File: config.mk
export PLATFORM = ihp-sg13g2
export DESIGN_NAME = controle_navegacao
export DESIGN_NICKNAME = d
export VERILOG_FILES = /design/src/rtl/nav_pkg.sv /design/src/rtl/filtro_entrada.sv /design/src/rtl/controle_navegacao.sv
export SDC_FILE = /design/constraint.sdc
export NUM_CORES = 1
export LEC_CHECK = 0
export BUFFER_PORTS_ARGS = -buffer_cell sg13g2_buf_2
export CAP_MARGIN = 20
export CORE_MARGIN = 24
export CORE_UTILIZATION = 35
export DETAILED_ROUTE_END_ITERATION = 16
export MAX_ROUTING_LAYER = Metal4
export SLEW_MARGIN = 20
export SYNTH_ARGS = -nofsm -noshare
export SYNTH_HDL_FRONTEND = slang
export SYNTH_HIERARCHICAL = 1
export SYNTH_SLANG_ARGS = --single-unit
export TNS_END_PERCENT = 1
File: constraint.sdc
create_clock -name clk -period 1.8 [get_ports clk]
set_input_delay 0.36 -clock clk [delete_from_list [all_inputs] [get_ports clk]]
set_output_delay 0.36 -clock clk [all_outputs]
set_load 0.1 [all_outputs]
File: src/rtl/nav_pkg.sv
// Shared types and default timing for the vacuum-robot navigation controller.
package nav_pkg;

  typedef enum logic [2:0] {
    S_DESLIGADO = 3'd0,
    S_PARADO    = 3'd1,
    S_FRENTE    = 3'd2,
    S_GIRA_ESQ  = 3'd3,
    S_GIRA_DIR  = 3'd4,
    S_RECUO     = 3'd5,
    S_ERRO      = 3'd6,
    S_BAT_BAIXA = 3'd7
  } state_t;

  localparam int DEB_CYCLES_DEF  = 4;
  localparam int TURN_CYCLES_DEF = 8;

endpackage

File: src/rtl/filtro_entrada.sv
// One-bit input conditioner: two-flop synchroniser followed by a debounce counter.
module filtro_entrada #(
  parameter int   DEB_CYCLES = 4,
  parameter logic RESET_VAL  = 1'b0
) (
  input  logic clk,
  input  logic rst,
  input  logic din_i,
  output logic dout_o
);

  localparam int CW = $clog2(DEB_CYCLES + 1);

  logic          sync1_q, sync2_q, filt_q;
  logic [CW-1:0] cnt_q;

  always_ff @(posedge clk) begin
    if (rst) begin
      sync1_q <= RESET_VAL;
      sync2_q <= RESET_VAL;
      filt_q  <= RESET_VAL;
      cnt_q   <= '0;
    end else begin
      sync1_q <= din_i;
      sync2_q <= sync1_q;
      // Any cycle agreeing with the filtered value restarts the stability window.
      if (sync2_q == filt_q) begin
        cnt_q <= '0;
      end else if (cnt_q == CW'(DEB_CYCLES - 1)) begin
        filt_q <= sync2_q;
        cnt_q  <= '0;
      end else begin
        cnt_q <= cnt_q + 1'b1;
      end
    end
  end

  assign dout_o = filt_q;

endmodule

File: src/rtl/controle_navegacao.sv
// Navigation controller: filters the button/battery/obstacle inputs and runs the
// Moore motion FSM with its timed turn/reverse counter.
module controle_navegacao
  import nav_pkg::*;
#(
  parameter int DEB_CYCLES  = DEB_CYCLES_DEF,
  parameter int TURN_CYCLES = TURN_CYCLES_DEF
) (
  input  logic       clk,
  input  logic       rst,
  input  logic       botao,
  input  logic       bateria,
  input  logic       F,
  input  logic       T,
  input  logic       LE,
  input  logic       LD,
  output logic       Frente,
  output logic       RotL,
  output logic       RotR,
  output logic       Atras,
  output logic       ERRO,
  output logic       ligado,
  output logic [2:0] estado
);

  localparam int TW = $clog2(TURN_CYCLES + 1);

  logic [5:0] raw_in, filt;
  assign raw_in = {LD, LE, T, F, bateria, botao};

  // Battery filter resets to "OK" so power-up never flags a low battery.
  generate
    for (genvar gi = 0; gi < 6; gi++) begin : g_filt
      filtro_entrada #(
        .DEB_CYCLES(DEB_CYCLES),
        .RESET_VAL ((gi == 1) ? 1'b1 : 1'b0)
      ) u_filt (
        .clk   (clk),
        .rst   (rst),
        .din_i (raw_in[gi]),
        .dout_o(filt[gi])
      );
    end
  endgenerate

  logic botao_f, bateria_f, f_f, t_f, le_f, ld_f;
  assign {ld_f, le_f, t_f, f_f, bateria_f, botao_f} = filt;

  state_t          state_q, state_d;
  logic [TW-1:0]   turn_cnt_q, turn_cnt_d;
  logic            turn_done, in_turn;

  assign turn_done = (turn_cnt_q == TW'(TURN_CYCLES - 1));
  assign in_turn   = (state_q == S_GIRA_ESQ) || (state_q == S_GIRA_DIR) ||
                     (state_q == S_RECUO);

  always_comb begin
    state_d = state_q;
    if (!botao_f) begin
      state_d = S_DESLIGADO;
    end else if (!bateria_f && (state_q != S_DESLIGADO)) begin
      state_d = S_BAT_BAIXA;
    end else begin
      case (state_q)
        S_DESLIGADO: if (bateria_f) state_d = S_PARADO;
        S_PARADO: begin
          if (!f_f)       state_d = S_FRENTE;
          else if (!le_f) state_d = S_GIRA_ESQ;
          else if (!ld_f) state_d = S_GIRA_DIR;
          else if (!t_f)  state_d = S_RECUO;
          else            state_d = S_ERRO;
        end
        S_FRENTE:               if (f_f) state_d = S_PARADO;
        S_GIRA_ESQ, S_GIRA_DIR: if (turn_done) state_d = S_PARADO;
        S_RECUO:                if (turn_done) state_d = S_GIRA_DIR;
        default:                state_d = state_q;
      endcase
    end

    // Counter restarts on every state entry and only runs inside timed states.
    if (state_d != state_q)  turn_cnt_d = '0;
    else if (in_turn)        turn_cnt_d = turn_cnt_q + 1'b1;
    else                     turn_cnt_d = '0;
  end

  always_ff @(posedge clk) begin
    if (rst) begin
      state_q    <= S_DESLIGADO;
      turn_cnt_q <= '0;
      Frente     <= 1'b0;
      RotL       <= 1'b0;
      RotR       <= 1'b0;
      Atras      <= 1'b0;
      ERRO       <= 1'b0;
      ligado     <= 1'b0;
      estado     <= 3'd0;
    end else begin
      state_q    <= state_d;
      turn_cnt_q <= turn_cnt_d;
      Frente     <= (state_d == S_FRENTE);
      RotL       <= (state_d == S_GIRA_ESQ);
      RotR       <= (state_d == S_GIRA_DIR);
      Atras      <= (state_d == S_RECUO);
      ERRO       <= (state_d == S_ERRO);
      ligado     <= (state_d != S_DESLIGADO);
      estado     <= state_d;
    end
  end

endmodule

==> results of run 1 <==
==> cells by family (layout without fill, tap and decap cells) <==
family	Yosys count	count (layout)	synth area share (%)
compound gates	14	14	3.74
xor+xnor	16	16	5.63
buf+inv	18	58	4.27
flops	49	49	58.2
mux	6	6	2.64
other cells	7	49	1.23
simple gates	103	103	24.3
==> worst paths after layout <==
path,startpoint,endpoint,slack [ns]
worst min register to register,g_filt[0].u_filt/sync1_q,g_filt[0].u_filt/sync2_q,0.26
worst max-delay path,state_q[1],turn_cnt_q[3],0.48
worst max register to register,state_q[1],turn_cnt_q[3],0.48
worst min-delay path,g_filt[0].u_filt/sync1_q,g_filt[0].u_filt/sync2_q,0.26
==> routing by layer <==
metal | routed length [um] | GRT usage [%] | vias to the layer above
Metal1 | - | - | 859
Metal2 | 2860 | 7.77 | 618
Metal3 | 2330 | 5.53 | 23
Metal4 | 95 | 0 | 0
Metal5 | 0 | - | -
==> sequential cells by signal, indices dropped and copies added (netlist names) <==
register and flops:
ERRO 1, RotR 1, Atras 1, g_filt.u_filt/cnt_q 18
RotL 1, Frente 1, g_filt.u_filt/sync2_q 6, turn_cnt_q 4
state_q 3, g_filt.u_filt/sync1_q 6, g_filt.u_filt/dout_o 6, ligado 1
==> where the power goes <==
| group | total, mW | switching [mW] | internal [mW] |
|---|---|---|---|
| sequential | 1.48 | 0.00496 | 1.48 |
| clock | 0.432 | 0.236 | 0.196 |
| combinational | 0.0425 | 0.0257 | 0.0168 |
==> stage by stage <==
| step | setup slack, ns | power [mW] |
|---|---|---|
| 2_1_floorplan | 0.337 | 1.52 |
| 3_3_place_gp | 0.560 | 1.54 |
| 3_5_place_dp | 0.516 | 1.54 |
| 4_1_cts | 0.492 | 1.98 |
| 5_1_grt | 0.354 | 2.03 |
| 6_report | 0.481 | 1.96 |
==> final cells by class <==
type,count,area [um^2]
fillers,713,6750
clock inverters,7,38.1
tie cells,49,356
inverters,15,83.5
flip-flops and latches,49,2400
clock buffers,9,131
repair buffers,27,225
multi-input cells,139,1500
==> cells in the final DEF, fill, tap and decap left out, types with 5 or more instances in the layout <==
cell type	n
nor4_1	7
nor3_1	15
tiehi	49
dfrbpq_1	49
nand2_1	7
inv_1	21
mux2_1	6
nand3b_1	8
nor2b_1	24
buf_4	9
xnor2_1	14
buf_1	11
or2_1	5
and2_1	11
nor2_1	10
buf_2	16
==> run_results.csv, run 1 <==
group,metric,value,unit
power,power_density,413,nW/um^2
die,fp.dieW,157,um
routing,final_antenna_net_count,0,
cts,cts.clk_slew.worst_paths,0.05,ns
cts,cts_buffers,9,
die,start_util,35.9,%
grt,first_global_vias,1550,
routing,dr.pass1.iters,4,
placement,post-dp-hpwl,4040,um
cts,post_cts_resized,0,
timing,finClkSkew,0.00479,ns
cts,cts_tree,"built",
cts,clk_latency,0.23,ns
synth,yosys.area.top_type_share,58.2,%
die,num_rows,28,
timing,slew-limit-headroom,90.2,%
worst_setup_path,cp_slowest_cell,"dfrbpq_1",
synth,ys_ff_latch,49,
timing,finalSetupViolCount,0,
die,ios,17,
layout,antennaDiodeCount,0,
worst_hold_path,holdPathStages,1,
timing,hold_ws,0.260,ns
synth,mappedNetlistArea,4130,um^2
layout,final_cells,295,
placement,port_buffers,16,
grt,grt.overflow.total,0,
synth,synth_top_area_cell,"dfrbpq_1",
cts,clock_path_buffers,2,
die,core-area,11500,um^2
routing,routed_wl,5280,um
synth,synth_ff_type,"dfrbpq_1",
worst_setup_path,path_buf_inv,1,
synth,synth.distinct_cells,33,
grt,grt_pass1_wl,8790,um
synth,synth_warnings,9,
worst_setup_path,reg2reg_depth,7,
grt,antenna_found_initial,0,
worst_setup_path,cp.depth,7,
placement,placed_cells,279,
worst_setup_path,path_cells,"buf_1, nor2_1, and2_1, a221oi_1, nor3_1, or3_1, nor4_2",
synth,synthTopCellsByArea,"dfrbpq_1 (58%), nor2b_1 (5.3%), xnor2_1 (4.9%)",
timing,post-route-min-period,1.32,ns
worst_setup_path,endpoint_kind,"flip-flop",
worst_setup_path,worstSetupStartpointType,"flip-flop",
timing,drv_fanout,0,
layout,post-route-util,41.2,%
timing,finalHoldViolCount,0,
synth,synth.most_common_cell,"dfrbpq_1",
worst_setup_path,critPathKind,"flip-flop to flip-flop",
worst_setup_path,critical_path.top_delay_family,"simple AND/OR/NAND/NOR gates",
timing,tns,0,ns
timing,grt_setup_unrepaired,"no",
synth,avgSynthCellArea,19.4,um^2
placement,place_area,4560,um^2
power,irDropWorstVdd,2.75,mV
cts,hold_buffers,0,
die,dieArea,24500,um^2
cts,clockRootBuffer,"buf_4",
worst_setup_path,worst-path-max-fanout,8,
layout,syn2layout_area_growth,14.7,%
routing,via_count,1500,
synth,synthCells,213,
layout,postLayoutCellArea,4730,um^2
worst_setup_path,crit_path_max_incr_delay,0.22,ns
grt,grt_max_degree,9,
routing,detail_route.wl_per_cell,17.9,um
timing,fmax,0.758,GHz
outcome,outcome,"complete, no violations",
die,die_y,157,um
synth,yosysSeqAreaShare,58.2,%
worst_setup_path,required,1.90,ns
layout,drive_gt1_share,11.5,%
routing,dr.first_iter.drc_count,93,
synth,synth_common_cells,"dfrbpq_1 (49), nor2b_1 (24), nor3_1 (15)",
grt,grtUsageTotal,4.53,%
timing,worst_pin_slew,0.246,ns
placement,gp_congestion,0.561,
job,cap_violations,0,
routing,drc,0,
routing,via_per_inst,5.08,
layout,nets,298,
cts,cts_setup_buffers,0,
timing,finalCritPeriodShare,73.3,%
worst_setup_path,arrival,1.42,ns
cts,cts.sinks,49,
worst_hold_path,worstHoldPathType,"flip-flop to flip-flop",
cts,htree_levels,3,
die,taps,0,
power,p_leak,436,nW
timing,drv_slew,0,
(Power assumes the default switching activity.)
==> run 2: changes to the inputs <==
==> constraint.sdc (replaced) <==
create_clock -name clk -period 1.23 [get_ports clk]
set_input_delay 0.246 -clock clk [delete_from_list [all_inputs] [get_ports clk]]
set_output_delay 0.246 -clock clk [all_outputs]
set_load 0.1 [all_outputs]
==> run 2 against run 1 <==
Critical path depth did not move. Final area rose by 2.6%. Sequential share of layout area fell by 1.1 points. Non-clock buffer count rose by 8. Count of clock-buffer cells in the layout did not move. Clock power rose by 47%. Total power rose by 47%. Hold slack got worse by 0.10 ns. Sequential power rose by 47%. Register-to-register slack got worse by 0.41 ns. Critical path type unchanged. Largest power group unchanged.
==> run_results.csv, run 2 (synthesis gave the netlist of run 1 again) <==
group,metric,value,unit
layout,nets,306,
layout,largest_reg_flops,18,
layout,postLayoutCellArea,4860,um^2
layout,final_cells,303,
worst_setup_path,critPathKind,"flip-flop to flip-flop",
routing,drc,0,
cts,cts.sinks,49,
power,p_int,2.47,mW
routing,dr.first_iter.drc_count,63,
placement,port_buffers,16,
timing,finClkSkew,0.00333,ns
timing,drv_fanout,0,
die,die_y,157,um
layout,layout_commonest_cell,"tiehi",
layout,antennaDiodeCount,0,
power,p_leak,432,nW
routing,detail_route.wl_per_cell,17.5,um
cts,clockRootBuffer,"buf_4",
worst_setup_path,crit_path_max_incr_delay,0.23,ns
placement,post-dp-hpwl,3900,um
grt,grt_pass1_wl,8790,um
layout,final_cell_mix,"tiehi (49), dfrbpq_1 (44), nor2b_1 (24)",
worst_setup_path,worstSetupStartpointType,"flip-flop",
power,power_density,591,nW/um^2
worst_setup_path,worst-path-max-fanout,7,
timing,drv_slew,0,
timing,post-route-min-period,1.16,ns
cts,cts_buffers,9,
timing,grt_setup_unrepaired,"yes",
outcome,outcome,"complete, no violations",
power,p_seq_share,75.6,%
routing,via_count,1501,
timing,fmax,0.864,GHz
die,fp.dieW,157,um
layout,drive_gt1_share,16.2,%
grt,antenna_found_initial,0,
cts,clock_path_buffers,2,
power,pwr-share-comb,2.2,%
die,taps,0,
routing,routed_wl,5310,um
grt,first_global_vias,1575,
die,start_util,35.9,%
worst_setup_path,cp_slowest_cell,"dfrbpq_2",
placement,place_area,4600,um^2
timing,worst_pin_slew,0.278,ns
worst_setup_path,required,1.35,ns
cts,hold_buffers,0,
die,num_rows,28,
grt,grt.overflow.total,0,
grt,grtUsageTotal,4.55,%
worst_setup_path,reg2reg_depth,7,
worst_setup_path,cpMostUsedCell,"nor2b_1",
worst_setup_path,arrival,1.27,ns
job,cap_violations,0,
die,core-area,11500,um^2
worst_setup_path,endpoint_kind,"flip-flop",
timing,tns,0,ns
power,switchingPower,0.394,mW
cts,cts_tree,"built",
timing,finalHoldViolCount,0,
placement,gp_congestion,0.549,
worst_setup_path,path_cells,"buf_2, nor2b_1, and4_1, inv_1, o21ai_1, nor2b_1, a21oi_1",
routing,final_antenna_net_count,0,
power,power,2.87,mW
layout,syn2layout_area_growth,17.7,%
timing,hold_ws,0.157,ns
placement,dpl_worst_slack,0.0971,ns
timing,finalCritPeriodShare,94.1,%
layout,seq_area,2410,um^2
timing,finalSetupViolCount,0,
worst_setup_path,path_buf_inv,2,
cts,htree_levels,3,
cts,cts.clk_slew.worst_paths,0.05,ns
routing,dr.pass1.iters,4,
timing,fin_ws,0.0725,ns
routing,via_per_inst,4.95,
worst_hold_path,holdPathStages,2,
die,ios,17,
power,swShare,13.7,%
layout,multi_input_area,1500,um^2
cts,clk_latency,0.24,ns
grt,grt_max_degree,9,
worst_hold_path,worstHoldPathType,"input port to flip-flop",
power,p_clk_share,22.2,%
placement,placed_cells,283,
timing,slew-limit-headroom,88.9,%
layout,regMostFlops,"g_filt.u_filt/cnt_q",
power,irDropWorstVdd,3.68,mV
worst_setup_path,critical_path.top_delay_family,"simple AND/OR/NAND/NOR gates",
layout,post-route-util,42.3,%
worst_setup_path,cp.depth,7,
layout,nFillCells,707,
die,dieArea,24500,um^2
[run 2: changes by cell type in the layout (fill, tap and decap cells not counted)]
cell / before / now
dfrbpq_2: 0 / 5
inv_1: 21 / 20
buf_2: 16 / 23
buf_1: 11 / 10
inv_8: 0 / 1
dfrbpq_1: 49 / 44
buf_8: 0 / 2
[run 2: what timing repair did]
action,in CTS,in global routing
setup buffers,0,4
gates resized for setup,0,13
setup endpoints to repair,0,4
[run 2: layout make-up]
cell class | count | share of cell area [%]
clock buffer | 9 | 2.69
tie | 49 | 7.32
clock inverter | 7 | 0.784
timing repair buffer | 35 | 6.76
inverter | 15 | 1.98
sequential | 49 | 49.6
multi-input combinational | 139 | 30.9
[run 2: per-layer routing]
metal   routed length, um  vias up  GRT usage [%]
Metal1                  -      872              -
Metal2               2990      619           8.37
Metal3               2290       10           5.11
Metal4                 40        0              0
Metal5                  0        -              -
[run 2: path summary, 6_finish.rpt]
path         slack [ns]                  endpoint                     start
max reg2reg        0.07                    ligado                state_q[0]
min reg2reg        0.26  g_filt[3].u_filt/sync2_q  g_filt[3].u_filt/sync1_q
min                0.16  g_filt[5].u_filt/sync1_q                        LD
max                0.07                    ligado                state_q[0]
[run 2: power groups by stage]
stage               combinational [mW]  clock [mW]  sequential (mW)
global placement                0.0619           0             2.20
detailed placement              0.0628           0             2.20
finish                          0.0637       0.636             2.17
global route                    0.0740       0.725             2.17
CTS                             0.0630       0.670             2.17
floorplan                       0.0352           0             2.20
